### src/rtl/lux_avg_pkg.sv
// Shared definitions for the luxmeter averaging stage: default widths and
// the two-state controller encoding.
package lux_avg_pkg;

    localparam int DEF_DATA_W = 8;
    localparam int DEF_LOG2_N = 4;

    typedef enum logic {
        ST_ACCUM  = 1'b0,
        ST_OUTPUT = 1'b1
    } state_e;

endpackage

### src/rtl/lux_avg_if.sv
// Sample-in / result-out handshake bundle for lux_avg. The master side is
// the environment (sample producer + result consumer); the slave side is
// the averaging block.
interface lux_avg_if
    import lux_avg_pkg::*;
#(
    parameter int DATA_W = DEF_DATA_W
);

    logic              s_valid;
    logic              s_ready;
    logic [DATA_W-1:0] s_data;
    logic              m_valid;
    logic              m_ready;
    logic [DATA_W-1:0] m_data;
    logic [DATA_W-1:0] m_min;
    logic [DATA_W-1:0] m_max;

    modport master (
        output s_valid, s_data, m_ready,
        input  s_ready, m_valid, m_data, m_min, m_max
    );

    modport slave (
        input  s_valid, s_data, m_ready,
        output s_ready, m_valid, m_data, m_min, m_max
    );

endinterface

### src/rtl/lux_avg.sv
// Block averager for the luxmeter: sums 2^LOG2_N accepted samples, emits the
// round-half-up mean together with the block minimum and maximum, and holds
// the result until the consumer takes it.
module lux_avg
    import lux_avg_pkg::*;
#(
    parameter int DATA_W = DEF_DATA_W,
    parameter int LOG2_N = DEF_LOG2_N
) (
    input  logic       clk,
    input  logic       rst,
    input  logic       clear,
    lux_avg_if.slave   bus
);

    localparam int N     = 1 << LOG2_N;
    localparam int ACC_W = DATA_W + LOG2_N;
    localparam int CNT_W = (LOG2_N > 0) ? LOG2_N : 1;
    localparam int HALF  = N / 2;

    typedef logic [DATA_W-1:0] data_t;

    state_e            state_q, state_d;
    logic [ACC_W-1:0]  acc_q, acc_d;
    logic [CNT_W-1:0]  cnt_q, cnt_d;
    data_t             run_min_q, run_min_d;
    data_t             run_max_q, run_max_d;
    data_t             m_data_q, m_data_d;
    data_t             m_min_q, m_min_d;
    data_t             m_max_q, m_max_d;

    logic              accept;
    logic              last_smp;
    logic [ACC_W-1:0]  sum;
    data_t             smp_min;
    data_t             smp_max;

    // Rounding divide by N: add half an LSB of the result, then shift. The
    // extra top bit keeps the carry of the offset add.
    function automatic data_t round_mean(input logic [ACC_W-1:0] total);
        logic [ACC_W:0] t;
        t = {1'b0, total} + (ACC_W + 1)'(HALF);
        return DATA_W'(t >> LOG2_N);
    endfunction

    // Controller state register.
    always_ff @(posedge clk or posedge rst) begin
        if (rst) begin
            state_q <= ST_ACCUM;
        end else begin
            state_q <= state_d;
        end
    end

    // Next state: leave ACCUM on the Nth accepted sample (unless clear drops
    // it), leave OUTPUT when the consumer takes the result.
    always_comb begin
        state_d = state_q;
        case (state_q)
            ST_ACCUM: begin
                if (!clear && accept && last_smp) begin
                    state_d = ST_OUTPUT;
                end
            end
            ST_OUTPUT: begin
                if (bus.m_ready) begin
                    state_d = ST_ACCUM;
                end
            end
            default: state_d = ST_ACCUM;
        endcase
    end

    // Handshake outputs are decoded directly from the state.
    always_comb begin
        bus.s_ready = (state_q == ST_ACCUM);
        bus.m_valid = (state_q == ST_OUTPUT);
    end

    // Accumulator, counter, running extrema and result registers next values.
    // clear also fires in OUTPUT, where the accumulator is already zero, so
    // the pending result is never disturbed.
    always_comb begin
        accept    = (state_q == ST_ACCUM) && bus.s_valid;
        last_smp  = (LOG2_N == 0) || (cnt_q == CNT_W'(N - 1));
        sum       = acc_q + ACC_W'(bus.s_data);
        smp_min   = (bus.s_data < run_min_q) ? bus.s_data : run_min_q;
        smp_max   = (bus.s_data > run_max_q) ? bus.s_data : run_max_q;

        acc_d     = acc_q;
        cnt_d     = cnt_q;
        run_min_d = run_min_q;
        run_max_d = run_max_q;
        m_data_d  = m_data_q;
        m_min_d   = m_min_q;
        m_max_d   = m_max_q;

        if (clear) begin
            acc_d     = '0;
            cnt_d     = '0;
            run_min_d = '1;
            run_max_d = '0;
        end else if (accept) begin
            if (last_smp) begin
                m_data_d  = round_mean(sum);
                m_min_d   = smp_min;
                m_max_d   = smp_max;
                acc_d     = '0;
                cnt_d     = '0;
                run_min_d = '1;
                run_max_d = '0;
            end else begin
                acc_d     = sum;
                cnt_d     = cnt_q + 1'b1;
                run_min_d = smp_min;
                run_max_d = smp_max;
            end
        end
    end

    // Datapath registers; reset drops any partial block and pending result.
    always_ff @(posedge clk or posedge rst) begin
        if (rst) begin
            acc_q     <= '0;
            cnt_q     <= '0;
            run_min_q <= '1;
            run_max_q <= '0;
            m_data_q  <= '0;
            m_min_q   <= '0;
            m_max_q   <= '0;
        end else begin
            acc_q     <= acc_d;
            cnt_q     <= cnt_d;
            run_min_q <= run_min_d;
            run_max_q <= run_max_d;
            m_data_q  <= m_data_d;
            m_min_q   <= m_min_d;
            m_max_q   <= m_max_d;
        end
    end

    assign bus.m_data = m_data_q;
    assign bus.m_min  = m_min_q;
    assign bus.m_max  = m_max_q;

endmodule
### src/flat_wrapper.sv
// flat-port wrapper written by rule: the top's interface ports become plain ports
module lux_avg_flat import lux_avg_pkg::*;
#(
    parameter int DATA_W = DEF_DATA_W,
    parameter int LOG2_N = DEF_LOG2_N
)
  (clk, rst, clear, bus_s_valid, bus_s_data, bus_m_ready, bus_s_ready, bus_m_valid, bus_m_data, bus_m_min, bus_m_max);
  lux_avg_if #(.DATA_W(DATA_W)) bus_i ();
  input  logic clk;
  input  logic rst;
  input  logic clear;
  input wire logic [$bits(bus_i.s_valid)-1:0] bus_s_valid;
  input wire logic [$bits(bus_i.s_data)-1:0] bus_s_data;
  input wire logic [$bits(bus_i.m_ready)-1:0] bus_m_ready;
  output wire logic [$bits(bus_i.s_ready)-1:0] bus_s_ready;
  output wire logic [$bits(bus_i.m_valid)-1:0] bus_m_valid;
  output wire logic [$bits(bus_i.m_data)-1:0] bus_m_data;
  output wire logic [$bits(bus_i.m_min)-1:0] bus_m_min;
  output wire logic [$bits(bus_i.m_max)-1:0] bus_m_max;
  assign bus_i.s_valid = bus_s_valid;
  assign bus_i.s_data = bus_s_data;
  assign bus_i.m_ready = bus_m_ready;
  assign bus_s_ready = bus_i.s_ready;
  assign bus_m_valid = bus_i.m_valid;
  assign bus_m_data = bus_i.m_data;
  assign bus_m_min = bus_i.m_min;
  assign bus_m_max = bus_i.m_max;
  lux_avg #(.DATA_W(DATA_W), .LOG2_N(LOG2_N)) u_core (.clk(clk), .rst(rst), .clear(clear), .bus(bus_i));
endmodule
### config.mk
export PLATFORM = ihp-sg13g2
export DESIGN_NAME = lux_avg_flat
export DESIGN_NICKNAME = d
export VERILOG_FILES = /design/src/rtl/lux_avg_pkg.sv /design/src/rtl/lux_avg_if.sv /design/src/rtl/lux_avg.sv /design/src/flat_wrapper.sv
export SDC_FILE = /design/constraint.sdc
export NUM_CORES = 1
export LEC_CHECK = 0
export BUFFER_PORTS_ARGS = -buffer_cell sg13g2_buf_2
export CAP_MARGIN = 30
export CORE_MARGIN = 24
export CORE_UTILIZATION = 40
export DETAILED_ROUTE_END_ITERATION = 12
export PLACE_DENSITY = 0.59
export SYNTH_ARGS = -nofsm -noshare
export SYNTH_HDL_FRONTEND = slang
export SYNTH_SLANG_ARGS = --single-unit
### constraint.sdc
create_clock -name clk -period 1.72 [get_ports clk]
set_input_delay 0.086 -clock clk [delete_from_list [all_inputs] [get_ports clk]]
set_output_delay 0.086 -clock clk [all_outputs]
set_load 0.02 [all_outputs]
Word level (Yosys, flattened, before mapping)
Index checks and enable logic that the tools add are counted.
Word-level totals
  register bits: 57
  bits of input ports: 13
  output and inout bits: 26
  logic and storage cells: 39
Operators by class
  add/subtract/negate cells: 3
  order comparisons: 2
  eq/ne operators: 1
  muxes and demuxes: 17
  bitwise gates (word level): 2
  reductions and logical operators: 6
Operators with widths (number)
  two-way mux 8 bit: 8
  two-way mux 12 bit: 3
  adder 12 x 4 -> 12 bit (second input constant): 1
  adder 12 x 8 -> 12 bit: 1
  two-way mux 4 bit: 3
  > comparator 8 bit: 1
  less-than comparator 8 bit: 1
  adder 4 x 1 -> 4 bit (second input constant): 1
  == test 4 bit (second input constant): 1
  logical AND 1 bit: 3
  AND reduction 3 bit: 1
  two-way mux 1 bit: 2
  NOT 1 bit: 2
  case mux 1 bit (2 select lines): 1
  nonzero test 2 bit: 1
  zero test 1 bit: 1

Depth between registers and ports, before layout
Gate-level depths: netlist of the first run.
  depth in word-level cells: 6
  mapped depth: 12
  mapped depth without buffers: 9

Least setup slack after synthesis of the first run
Ideal clock, no wire load.
  path type: reg-to-reg
  from: register u_core.acc_q[1]
  to: register u_core.m_data_q[5], in the netlist u_core.bus.m_data[5]
  setup time: 0.126 ns
  arrival time: 1.502 ns
  data required time: 1.594 ns
  setup slack: 0.092 ns
  cell stages (with the launch flop): 12
  path buffers: 2
  period minus slack after synthesis: 1.628 ns
  cells stage by stage: dfrbpq_1 > a22oi_1 > o21ai_1 > a221oi_1 > buf_4 > a21o_1 > a21oi_1 > or4_1 > buf_4 > and4_1 > nor4_1 > o21ai_1
Between the ends
  word-level cells in the longest chain between the ends: 2
RTL lines
  from (decl): line lux_avg.sv:24  | logic [ACC_W-1:0] acc_q, acc_d;
  from (signal assigned): line lux_avg.sv:124  | acc_q <= '0;
  from (signal assigned): line lux_avg.sv:132  | acc_q <= acc_d;
  adder 12 x 8 -> 12 bit: line lux_avg.sv:86  | sum = acc_q + ACC_W'(bus.s_data);
  adder 12 x 4 -> 12 bit: line lux_avg.sv:42  | t = {1'b0, total} + (ACC_W + 1)'(HALF);
  to (signal assigned): line lux_avg.sv:136  | m_data_q <= m_data_d;
  to (decl): line lux_avg.sv:28  | data_t m_data_q, m_data_d;
No other way between the ends.
A chain may end at the register's enable or synchronous reset.

Final worst setup path of the first run
Ends and elaborated chain as after synthesis.

==> results by group, run 1 <==
Worst setup path
  – Max incr delay on CP: 0.30 ns
  – Startpoint types: flop
  – Type of element capturing the critical path: flop
  – Critical path class: reg -> reg
  – Critical Path RT: 1.92 ns
  – Cell chain of the critical path: a22oi_1 -> o21ai_1 -> a221oi_1 -> buf_2 -> a21o_1 -> a21oi_2 -> or4_1 -> a221oi_1 -> nor4_2 -> o21ai_1
  – Worst path bufs/invs: 1
  – Cell depth of the worst flop-to-flop path: 10
  – Cell with the largest stage delay on the worst path: sg13g2_or4_1
  – Count of cell instances traversed by the critical path: 10
  – Cell family contributing the most delay on the critical path: compound AO/OA/AOI/OAI gates
  – Largest driver fanout on the critical path: 8
  – Crit path DAT: 1.94 ns

Run status
  – Result of the run: finished with violations
  – Violations in the final reports: fanout limit, setup timing

Yosys
  – Mean cell area of the mapped netlist: 14.31 um^2
  – Mux share of post-synthesis cell area: 0.02036
  – Largest family of logic cells by synthesized area: simple AND/OR/NAND/NOR gates
  – Post-synthesis cell type with the largest combined area: sg13g2_dfrbpq_1
  – Compound-gate portion of the synthesized area: 0.1909
  – Synth Net Count: 511
  – Synthesized cell area: 7129 um^2
  – Cell variety after synth: 37
  – Cell count after synthesis: 498
  – Sequential fraction of the synthesis area: 0.3917
  – Number of warnings issued by yosys: 1
  – Post-synthesis share of cell area spent on and, or, nand and nor gates: 0.2624
  – Most numerous cell in the Yosys netlist: sg13g2_o21ai_1
  – Post-synthesis share of cell area spent on xor and xnor gates: 0.04276
  – Synth top area cells: sg13g2_dfrbpq_1, sg13g2_o21ai_1, sg13g2_nand2_1, sg13g2_a21o_1, sg13g2_nand4_1
  – Synth top cells by count: sg13g2_o21ai_1, sg13g2_nand2_1, sg13g2_dfrbpq_1
  – Yosys top cell area share: 0.3917
  – Post-synth top flop: sg13g2_dfrbpq_1
  – Number of flip-flops and latches in the synthesized netlist: 57

CTS
  – Clock buffers created by TritonCTS: 17
  – Number of buffers on the longest clock path: 2
  – Clock tree root driver cell: sg13g2_buf_4
  – Clock latency at the later pin of the worst-skew pair: roughly 0.33 ns
  – Clock tree from TritonCTS: done
  – CTS Sinks: 57
  – H-tree levels: 4
  – Clock-pin slew on the worst setup and hold paths: 0.03 ns

STA
  – Worst slew margin relative to its limit: 0.8851
  – Worst path setup slack after routing: -0.01403 ns
  – Post-layout minimum cycle time: between 1.5 and 2 ns
  – Pins over their fanout limit: 1
  – Setup-violating endpoint count in the final report: 1
  – Final worst clock skew: 0.004414 ns
  – Worst-Margin Slew: a little under 0.3 ns
  – Achievable clock frequency: 0.5767 GHz
  – Number of endpoints with negative hold slack in the final report: 0
  – Number of slew-limit violations in the final report: 0
  – Final critical-path share of the clock period: 1.008
  – Setup repair after global routing missed its margin: yes
  – Worst slack on hold paths: 0.01544 ns

Global route
  – First-pass GRT wire length: 23810 um
  – Grt ovf: 0
  – Number of global-route vias before repair: 3816
  – Number of antenna violations at the first check in global routing: 0
  – GRT Metal2 Usage: 0.1547
  – Metal4 routing resource usage after global routing: 0
  – Largest net degree at the start of global routing: 17
  – Metal3 demand-to-capacity share in global routing: 0.09875
  – GRT busiest layer: Metal2
  – Aggregate global-route resource usage: 0.06181

Route
  – Count of antenna-violating nets left after detailed routing: 0
  – Sum of Metal4 wire segment lengths after detailed routing: ~330 um
  – Vias per inst: 6.303
  – DRC Markers: 0
  – Metal3 layer wire length in the routed design: 6463 um
  – Total vias in the final route: 3782
  – Metal2 wire length: 8130 um
  – Total Wirelength: 14920 um
  – Violation count after the first detailed-routing iteration: 155
  – Drt first pass iters: 4
  – Average wire per cell in the routed design: 24.87 um

Power and ir drop
  – Total leakage power: roughly 600 nW
  – Pint: 2.808 mW
  – Power per unit of standard cell area: 440.1 nW/um^2
  – Worst ir drop on vdd: 9154 uV
  – Combinational fraction of design power: 0.151
  – Sequential share of power: 0.535
  – Clock power frac: 0.315
  – Net switching power of the design: between 700 and 800 uW
  – Switching part of the total power: 0.2177

Placement
  – Final estimated routing congestion in global placement: 0.4757
  – Placement-stage worst setup slack: -0.02419 ns
  – Number of buffers inserted by port buffering: 38
  – DP HPWL: 11550 um

Layout
  – Synthesis-to-finish area growth: 14.43%
  – Number of nets in the final layout: 608
  – Total inserted antenna cells: 0
  – Fraction of layout instances using a drive strength above 1: 0.1583

Worst hold path
  – Path type of the worst min-delay path: in -> reg
  – Worst hold path stage count: 3

Die
  – Effective utilization at floorplan: 0.4157
  – Die area: 32940 um^2
  – Die Wd: between 150 and 200 um
  – Inserted tap cell count: 0
  – Count of standard-cell rows: 34
  – Total core area: 17150 um^2
  – Count of pins on the block boundary: 39
  – DIE HEIGHT: 181.5 um

Flow run
  – Number of max-capacitance violations reported: 0
-- registers in the layout, summed over array words and instances, names as in the netlist --
signal / count
u_core.bus.m_valid: 1
u_core.bus.m_min: 8
u_core.cnt_q: 4
u_core.run_max_q: 8
u_core.bus.m_data: 8
u_core.acc_q: 12
u_core.run_min_q: 8
u_core.bus.m_max: 8
-- worst paths after layout --
path                                            startpoint                          endpoint  slack (ns)
setup / recovery               u_core.acc_q[1]$_DFFE_PP0P_  u_core.bus.m_data[5]$_DFFE_PP0P_       -0.01
hold / removal                               bus_s_data[1]   u_core.run_min_q[1]$_DFFE_PP1P_        0.02
setup reg to reg               u_core.acc_q[1]$_DFFE_PP0P_  u_core.bus.m_data[5]$_DFFE_PP0P_       -0.01
hold reg to reg            u_core.bus.m_min[7]$_DFFE_PP0P_   u_core.bus.m_min[7]$_DFFE_PP0P_        0.28
max in group asynchronous                              rst       u_core.acc_q[2]$_DFFE_PP0P_        1.13
min in group asynchronous                              rst   u_core.run_max_q[0]$_DFFE_PP0P_        0.04
-- power by group through the flow --
stage               clock network [mW]  registers, mW  logic, mW
CTS                               1.16           1.92      0.505
global route                      1.22           1.93      0.600
global placement                     0           1.93      0.486
detailed placement                   0           1.94      0.494
finish                            1.13           1.92      0.541
floorplan                            0           1.91      0.431
-- cells in the final DEF (no fill, tap or decap), drive strengths merged, types with 3 or more instances in the layout --
master / count
a21o: 22
o21ai: 68
nor4: 5
nor3: 17
a22oi: 6
nor2: 27
nand2: 68
nor2b: 4
dfrbpq: 57
xor2: 7
a221oi: 12
xnor2: 14
a21oi: 23
and2: 22
nand2b: 15
mux2: 8
nand3: 20
buf: 139
dlygate4sd3: 3
or4: 3
inv: 30
nand4: 20
or2: 5
-- worst register-to-register path: stages, from the launching register on --
cell	delay [ns]
sg13g2_dfrbpq_2	0.19
sg13g2_a22oi_1	0.12
sg13g2_o21ai_1	0.12
sg13g2_a221oi_1	0.16
sg13g2_buf_2	0.15
sg13g2_a21o_1	0.15
sg13g2_a21oi_2	0.06
sg13g2_or4_1	0.30
sg13g2_a221oi_1	0.20
sg13g2_nor4_2	0.08
sg13g2_o21ai_1	0.08
-- cell type report --
type	instances	area [um^2]
fillers	1057	8992
clock inverters	7	38.10
flip-flops and latches	57	2794
clock buffers	17	391.9
multi-input cells	371	3723
inverters	23	134.3
repair buffers	125	1076
-- metal layers --
metal   vias to the layer above  share of wire
Metal2                     1755           0.54
Metal3                       62           0.43
Metal4                        0          0.022
Metal5                        -              0
Metal1                     1965              -
-- cell families after synthesis --
group,after synthesis
XOR/XNOR,21
multiplexers,8
flip-flops,57
buffers and inverters,70
AO/OA/AOI/OAI,131
AND/OR/NAND/NOR,211
-- per-stage QoR --
stage,total power [mW],setup TNS [ns],utilization,area (um^2),instances
floorplan,2.344,0,-,7129,498
global placement,2.419,0,0.4386,7523,564
detailed placement,2.429,-0.02419,0.4386,7523,564
CTS,3.578,0,0.4675,8018,593
global route,3.748,-0.7326,0.4757,8158,600
finish,3.590,-0.01403,0.4757,8158,600
-- repair_timing --
item                                    in CTS  in global routing
setup buffers                                2                  7
endpoints found under the setup margin       1                 12
resized for setup                            1                 13
pin swaps                                    2                 18
hold endpoints to repair                     6                  0
hold buffers                                 3                  0
No activity file was read; power rests on OpenSTA's default activity.
==> run 2: changes to the inputs <==
--- a/config.mk
+++ b/config.mk
@@ -11,6 +11,7 @@
 export CORE_UTILIZATION = 40
 export DETAILED_ROUTE_END_ITERATION = 12
 export PLACE_DENSITY = 0.59
+export SETUP_SLACK_MARGIN = 0.02
 export SYNTH_ARGS = -nofsm -noshare
 export SYNTH_HDL_FRONTEND = slang
 export SYNTH_SLANG_ARGS = --single-unit
==> run 2 against run 1 <==
Net effect:
- the flow still finishes with violations (fanout limit, setup timing)
- setup slack gained 0.0032 ns
- worst hold slack improved by 0.0028 ns
- sequential share of layout area barely moved
- combinational power hardly changed
- routed wire length is 0.13% higher
- flip-flop and latch count unchanged
- clock skew about the same
- design area rose by 0.24%
- critical endpoint unchanged
- via count up 0.82%
- first-iteration DRC count up 5.8%
- largest cell class unchanged
==> results by group, run 2 (synthesis results as in run 1) <==
Layout
  – Post-route cell area: 8178 um^2
  – Number of flip-flops in the largest register: 12
  – Number of nets in the final layout: 612
  – Commonest non-fill, non-tap cells in the layout: sg13g2_buf_1, sg13g2_o21ai_1, sg13g2_nand2_1
  – Filler cells: 1059
  – Synthesis-to-finish area growth: 14.71%
  – Total inserted antenna cells: 0
  – Register bank with the most flops: u_core.acc_q
  – Fraction of layout instances using a drive strength above 1: 0.1623
  – Final core area utilization: 0.4768
  – Most common cell after layout, fill and taps aside: sg13g2_buf_1

STA
  – Worst slew margin relative to its limit: 0.8825
  – Worst-Margin Slew: 0.2945 ns
  – Achievable clock frequency: 0.5777 GHz
  – Final worst clock skew: 0.004031 ns
  – Setup repair after global routing missed its margin: yes
  – Setup-violating endpoint count in the final report: 1
  – Pins over their fanout limit: 1
  – Number of endpoints with negative hold slack in the final report: 0
  – Final critical-path share of the clock period: 1.006
  – Post-layout minimum cycle time: approximately 1.7 ns
  – Number of slew-limit violations in the final report: 0
  – Worst path setup slack after routing: -0.01086 ns

Worst setup path
  – Slack of the worst reg-to-reg path: -0.01 ns
  – Type of element capturing the critical path: flop
  – Worst path bufs/invs: 1
  – Critical Path RT: approximately 1.9 ns
  – Largest driver fanout on the critical path: 8
  – Cell with the largest stage delay on the worst path: sg13g2_or4_1
  – Cell chain of the critical path: a22oi_1 -> o21ai_1 -> a221oi_1 -> buf_2 -> a21o_1 -> a21oi_2 -> or4_1 -> a221oi_1 -> nor4_2 -> o21ai_1
  – Max incr delay on CP: 0.30 ns
  – Critical path class: reg -> reg
  – Startpoint types: flop
  – Cell family contributing the most delay on the critical path: compound AO/OA/AOI/OAI gates
  – Crit path DAT: slightly below 2 ns

CTS
  – CTS Sinks: 57
  – Clock buffers created by TritonCTS: 17
  – Number of buffers on the longest clock path: 2
  – Clock tree from TritonCTS: done
  – Clock latency at the later pin of the worst-skew pair: ~0.33 ns
  – Clock tree root driver cell: sg13g2_buf_4
  – Clock-pin slew on the worst setup and hold paths: 0.03 ns
  – H-tree levels: 4

Global route
  – First-pass GRT wire length: 23850 um
  – Aggregate global-route resource usage: 0.06187
  – Grt ovf: 0
  – Number of antenna violations at the first check in global routing: 0
  – Number of global-route vias before repair: 3826
  – Largest net degree at the start of global routing: 17

Route
  – Violation count after the first detailed-routing iteration: around 160
  – Count of antenna-violating nets left after detailed routing: 0
  – Average wire per cell in the routed design: roughly 25 um
  – DRC Markers: 0
  – Drt first pass iters: 4
  – Vias per inst: 6.313
  – Total Wirelength: 14940 um
  – Total vias in the final route: between 3000 and 4000

Power and ir drop
  – Power per unit of standard cell area: 439.2 nW/um^2
  – Total leakage power: 598.7 nW
  – Worst ir drop on vdd: between 9000 and 10000 uV

Flow run
  – Number of max-capacitance violations reported: 0

Die
  – Die Wd: 181.5 um
  – Count of pins on the block boundary: 39
  – Effective utilization at floorplan: 0.4157
  – DIE HEIGHT: around 180 um
  – Total core area: 17150 um^2
  – Die area: roughly 33000 um^2
  – Inserted tap cell count: 0
  – Count of standard-cell rows: 34

Placement
  – Number of buffers inserted by port buffering: 38
  – DP HPWL: 11550 um
  – Final estimated routing congestion in global placement: between 0.4 and 0.5
  – Post-DP Area: 7523 um^2

Worst hold path
  – Path type of the worst min-delay path: in -> reg

Run status
  – Violations in the final reports: fanout limit, setup timing
  – Result of the run: finished with violations
==> run 2: path summary, 6_finish.rpt <==
check | startpoint | end | cells past startpoint
min | bus_s_data[1] | u_core.run_min_q[1]$_DFFE_PP1P_ | 3
max in group asynchronous | rst | u_core.acc_q[2]$_DFFE_PP0P_ | 4
max | u_core.acc_q[1]$_DFFE_PP0P_ | u_core.bus.m_data[5]$_DFFE_PP0P_ | 10
min reg2reg | u_core.bus.m_min[7]$_DFFE_PP0P_ | u_core.bus.m_min[7]$_DFFE_PP0P_ | 2
min in group asynchronous | rst | u_core.run_max_q[0]$_DFFE_PP0P_ | 2
max reg2reg | u_core.acc_q[1]$_DFFE_PP0P_ | u_core.bus.m_data[5]$_DFFE_PP0P_ | 10
==> run 2: where the power goes <==
| part | switching, mW | total, mW | internal, mW |
|---|---|---|---|
| clock | 0.416 | 1.13 | 0.712 |
| sequential | 0.0490 | 1.92 | 1.87 |
| combinational | 0.315 | 0.543 | 0.228 |
==> run 2: final cells by class <==
cell class,instances,area (um^2),area share
clock inverter,7,38.10,0.004659
inverter,23,134.3,0.01642
multi-input combinational,371,3723,0.4553
clock buffer,17,391.9,0.04793
timing repair buffer,129,1092,0.1336
sequential,57,2798,0.3421
==> run 2: worst min-delay path: cells and delay by family <==
kind | cells | cell delay (ns)
compound gates | 1 | 0.07
buf+inv | 1 | 0.10
simple gates | 1 | 0.06
==> run 2: metal layers <==
metal   wire length [um]  vias up  track usage
Metal1                 -     1973            -
Metal2              8131     1769       0.1549
Metal3              6466       69      0.09875
Metal4               343        2            0
Metal5                 1        -            0
==> run 2: timing repair <==
item                                    CTS  global route
hold buffers                              3             0
pin swaps                                 3            20
gates resized for setup                   1            15
setup buffers                             4             9
hold endpoints to repair                  6             0
gates cloned                              0             0
endpoints found under the setup margin    3            12
==> run 2: metrics by stage <==
step                power (mW)  hold slack, ns  setup TNS [ns]  instances  setup WS (ns)
floorplan                2.344          0.1598               0        498        0.09154
global placement         2.419          0.2231               0        564        0.03141
detailed placement       2.429          0.2230        -0.02419        564       -0.02419
CTS                      3.578        0.002276               0        595        0.01575
global route             3.752         0.01982         -0.7425        604        -0.1589
finish                   3.592         0.01825        -0.01086        604       -0.01086
==> run 3: changes to the inputs <==
--- a/config.mk
+++ b/config.mk
@@ -9,6 +9,7 @@
 export CAP_MARGIN = 30
 export CORE_MARGIN = 24
 export CORE_UTILIZATION = 40
+export CTS_BUF_LIST = sg13g2_buf_4
 export DETAILED_ROUTE_END_ITERATION = 12
 export PLACE_DENSITY = 0.59
 export SETUP_SLACK_MARGIN = 0.02
==> run 3 against run 2 <==
Net effect:
- the flow still finishes with violations (fanout limit, setup timing)
- flip-flop and latch count stayed put
- register-to-register slack is essentially flat
- total power shrank 12%
- critical endpoint unchanged
- largest cell class unchanged
- highest routed layer unchanged
==> results by group, run 3 (synthesis results as in run 1) <==
Worst setup path
  – Type of element capturing the critical path: flop
  – Cell depth of the worst flop-to-flop path: 10
  – Startpoint types: flop
  – Largest driver fanout on the critical path: 8
  – Worst reg2reg path startpoint: u_core.acc_q[1]$_DFFE_PP0P_
  – Critical Path RT: 1.87 ns
  – Crit path DAT: 1.89 ns
  – Endpoint of the worst register-to-register path: u_core.bus.m_data[5]$_DFFE_PP0P_
  – Critical path class: reg -> reg
  – CP Launch Point: u_core.acc_q[1]$_DFFE_PP0P_
  – Slack of the worst reg-to-reg path: -0.02 ns

Global route
  – Largest net degree at the start of global routing: 17
  – Number of antenna violations at the first check in global routing: 0
  – Aggregate global-route resource usage: 0.06181
  – First-pass GRT wire length: 23840 um
  – Number of global-route vias before repair: between 3000 and 4000
  – Grt ovf: 0

STA
  – Worst slew margin relative to its limit: 0.8820
  – Number of endpoints with negative hold slack in the final report: 0
  – Final critical-path share of the clock period: 1.011
  – Final worst clock skew: 0.008897 ns
  – Achievable clock frequency: between 0.5 and 0.6 GHz
  – Setup-violating endpoint count in the final report: 3
  – Post-layout minimum cycle time: 1.739 ns
  – Worst-Margin Slew: 0.2958 ns
  – Worst path setup slack after routing: -0.01916 ns
  – Setup repair after global routing missed its margin: yes
  – Number of slew-limit violations in the final report: 0
  – Pins over their fanout limit: 1

Layout
  – Total inserted antenna cells: 0
  – Synthesis-to-finish area growth: 12.45%
  – Number of nets in the final layout: 611
  – Register bank with the most flops: u_core.acc_q
  – Post-route cell area: about 8000 um^2
  – Count of non-filler cells in the finished layout: 603
  – Final core area utilization: 0.4674
  – Commonest non-fill, non-tap cells in the layout: sg13g2_buf_1, sg13g2_o21ai_1, sg13g2_nand2_1
  – Fraction of layout instances using a drive strength above 1: 0.1625
  – Number of flip-flops in the largest register: 12
  – Most common cell after layout, fill and taps aside: sg13g2_buf_1
  – Filler cells: 1074

Route
  – Total Wirelength: 14980 um
  – Count of antenna-violating nets left after detailed routing: 0
  – Average wire per cell in the routed design: 24.84 um
  – Vias per inst: 6.303
  – Drt first pass iters: 4
  – Violation count after the first detailed-routing iteration: 178
  – DRC Markers: 0
  – Total vias in the final route: about 3800

Die
  – Count of standard-cell rows: 34
  – Total core area: roughly 17000 um^2
  – Inserted tap cell count: 0
  – Die Wd: roughly 180 um
  – Effective utilization at floorplan: 0.4157
  – Count of pins on the block boundary: 39
  – Die area: 32940 um^2
  – DIE HEIGHT: 181.5 um

Placement
  – Final estimated routing congestion in global placement: 0.4757
  – Post-DP Area: between 7000 and 8000 um^2
  – DP HPWL: 11550 um
  – Number of placed instances, taps included: 564
  – Number of buffers inserted by port buffering: 38

Power and ir drop
  – Net switching power of the design: 712.5 uW
  – Power per unit of standard cell area: 396.5 nW/um^2
  – Switching part of the total power: 0.2242
  – Combinational fraction of design power: 0.170
  – Total leakage power: about 600 nW
  – Total chip power: between 3 and 4 mW
  – Clock power frac: 0.227
  – Sequential share of power: 0.603
  – Pint: 2.465 mW
  – Worst ir drop on vdd: 6208 uV

Worst hold path
  – Path type of the worst min-delay path: in -> reg
  – HP Start: bus_s_data[6]
  – Hold path endpoint: u_core.run_max_q[6]$_DFFE_PP0P_
  – Worst hold path stage count: 3

CTS
  – H-tree levels: 4
  – Clock-pin slew on the worst setup and hold paths: 0.04 ns
  – Clock latency at the later pin of the worst-skew pair: between 0.2 and 0.3 ns
  – Clock tree root driver cell: sg13g2_buf_4
  – Clock tree from TritonCTS: done
  – Number of buffers on the longest clock path: 2
  – CTS Sinks: 57
  – Clock buffers created by TritonCTS: 17

Run status
  – Result of the run: finished with violations
  – Violations in the final reports: fanout limit, setup timing

Flow run
  – Number of max-capacitance violations reported: 0
[run 3: worst max-delay path by stage]
stage	end	slack (ns)
floorplan	u_core.bus.m_data[5]$_DFFE_PP0P_	0.09
global placement	u_core.bus.m_data[5]$_DFFE_PP0P_	0.03
detailed placement	u_core.bus.m_data[5]$_DFFE_PP0P_	-0.02
CTS	u_core.bus.m_data[5]$_DFFE_PP0P_	0.01
global route	u_core.bus.m_data[5]$_DFFE_PP0P_	-0.15
finish	u_core.bus.m_data[5]$_DFFE_PP0P_	-0.02
[run 3: repair_timing]
item | CTS | global route
endpoints found under the setup margin | 5 | 12
setup buffers | 4 | 9
gates resized for setup | 1 | 15
pin swaps | 3 | 20
endpoints found under the hold margin | 5 | 0
hold buffers | 2 | 0
[run 3: critical path: stages, from the launching register on]
cell             delay [ns]
sg13g2_dfrbpq_2        0.20
sg13g2_a22oi_1         0.12
sg13g2_o21ai_1         0.11
sg13g2_a221oi_1        0.16
sg13g2_buf_2           0.15
sg13g2_a21o_1          0.14
sg13g2_a21oi_2         0.07
sg13g2_or4_1           0.30
sg13g2_a221oi_1        0.20
sg13g2_nor4_2          0.08
sg13g2_o21ai_1         0.08
[run 3: per-layer routing]
layer	track usage	wire, um	vias to the layer above
Metal1	-	-	1965
Metal4	0	497	3
Metal5	0	35	-
Metal2	0.1551	7986	1748
Metal3	0.09844	6458	85
[run 3: power groups by stage]
| stage | Combinational (mW) | Clock [mW] | Sequential, mW |
|---|---|---|---|
| 2_1_floorplan | 0.431 | 0 | 1.91 |
| 3_3_place_gp | 0.486 | 0 | 1.93 |
| 3_5_place_dp | 0.494 | 0 | 1.94 |
| 4_1_cts | 0.504 | 0.744 | 1.91 |
| 5_1_grt | 0.600 | 0.810 | 1.92 |
| 6_report | 0.541 | 0.720 | 1.92 |
[run 3: layout make-up]
cell class,count,area [um^2],area share
repair buffers,128,1076,0.1342
clock buffers,17,246.8,0.03078
flip-flops and latches,57,2798,0.3490
multi-input cells,371,3723,0.4645
inverters,23,134.3,0.01675
clock inverters,7,38.10,0.004753
[run 3: metrics by stage]
step | hold WS [ns] | setup TNS, ns | worst slack, ns
6_report | 0.05412 | -0.03213 | -0.01916
5_1_grt | 0.06108 | -0.7128 | -0.1519
4_1_cts | 0.04727 | 0 | 0.01435
3_5_place_dp | 0.2230 | -0.02419 | -0.02419
3_3_place_gp | 0.2231 | 0 | 0.03141
2_1_floorplan | 0.1598 | 0 | 0.09154
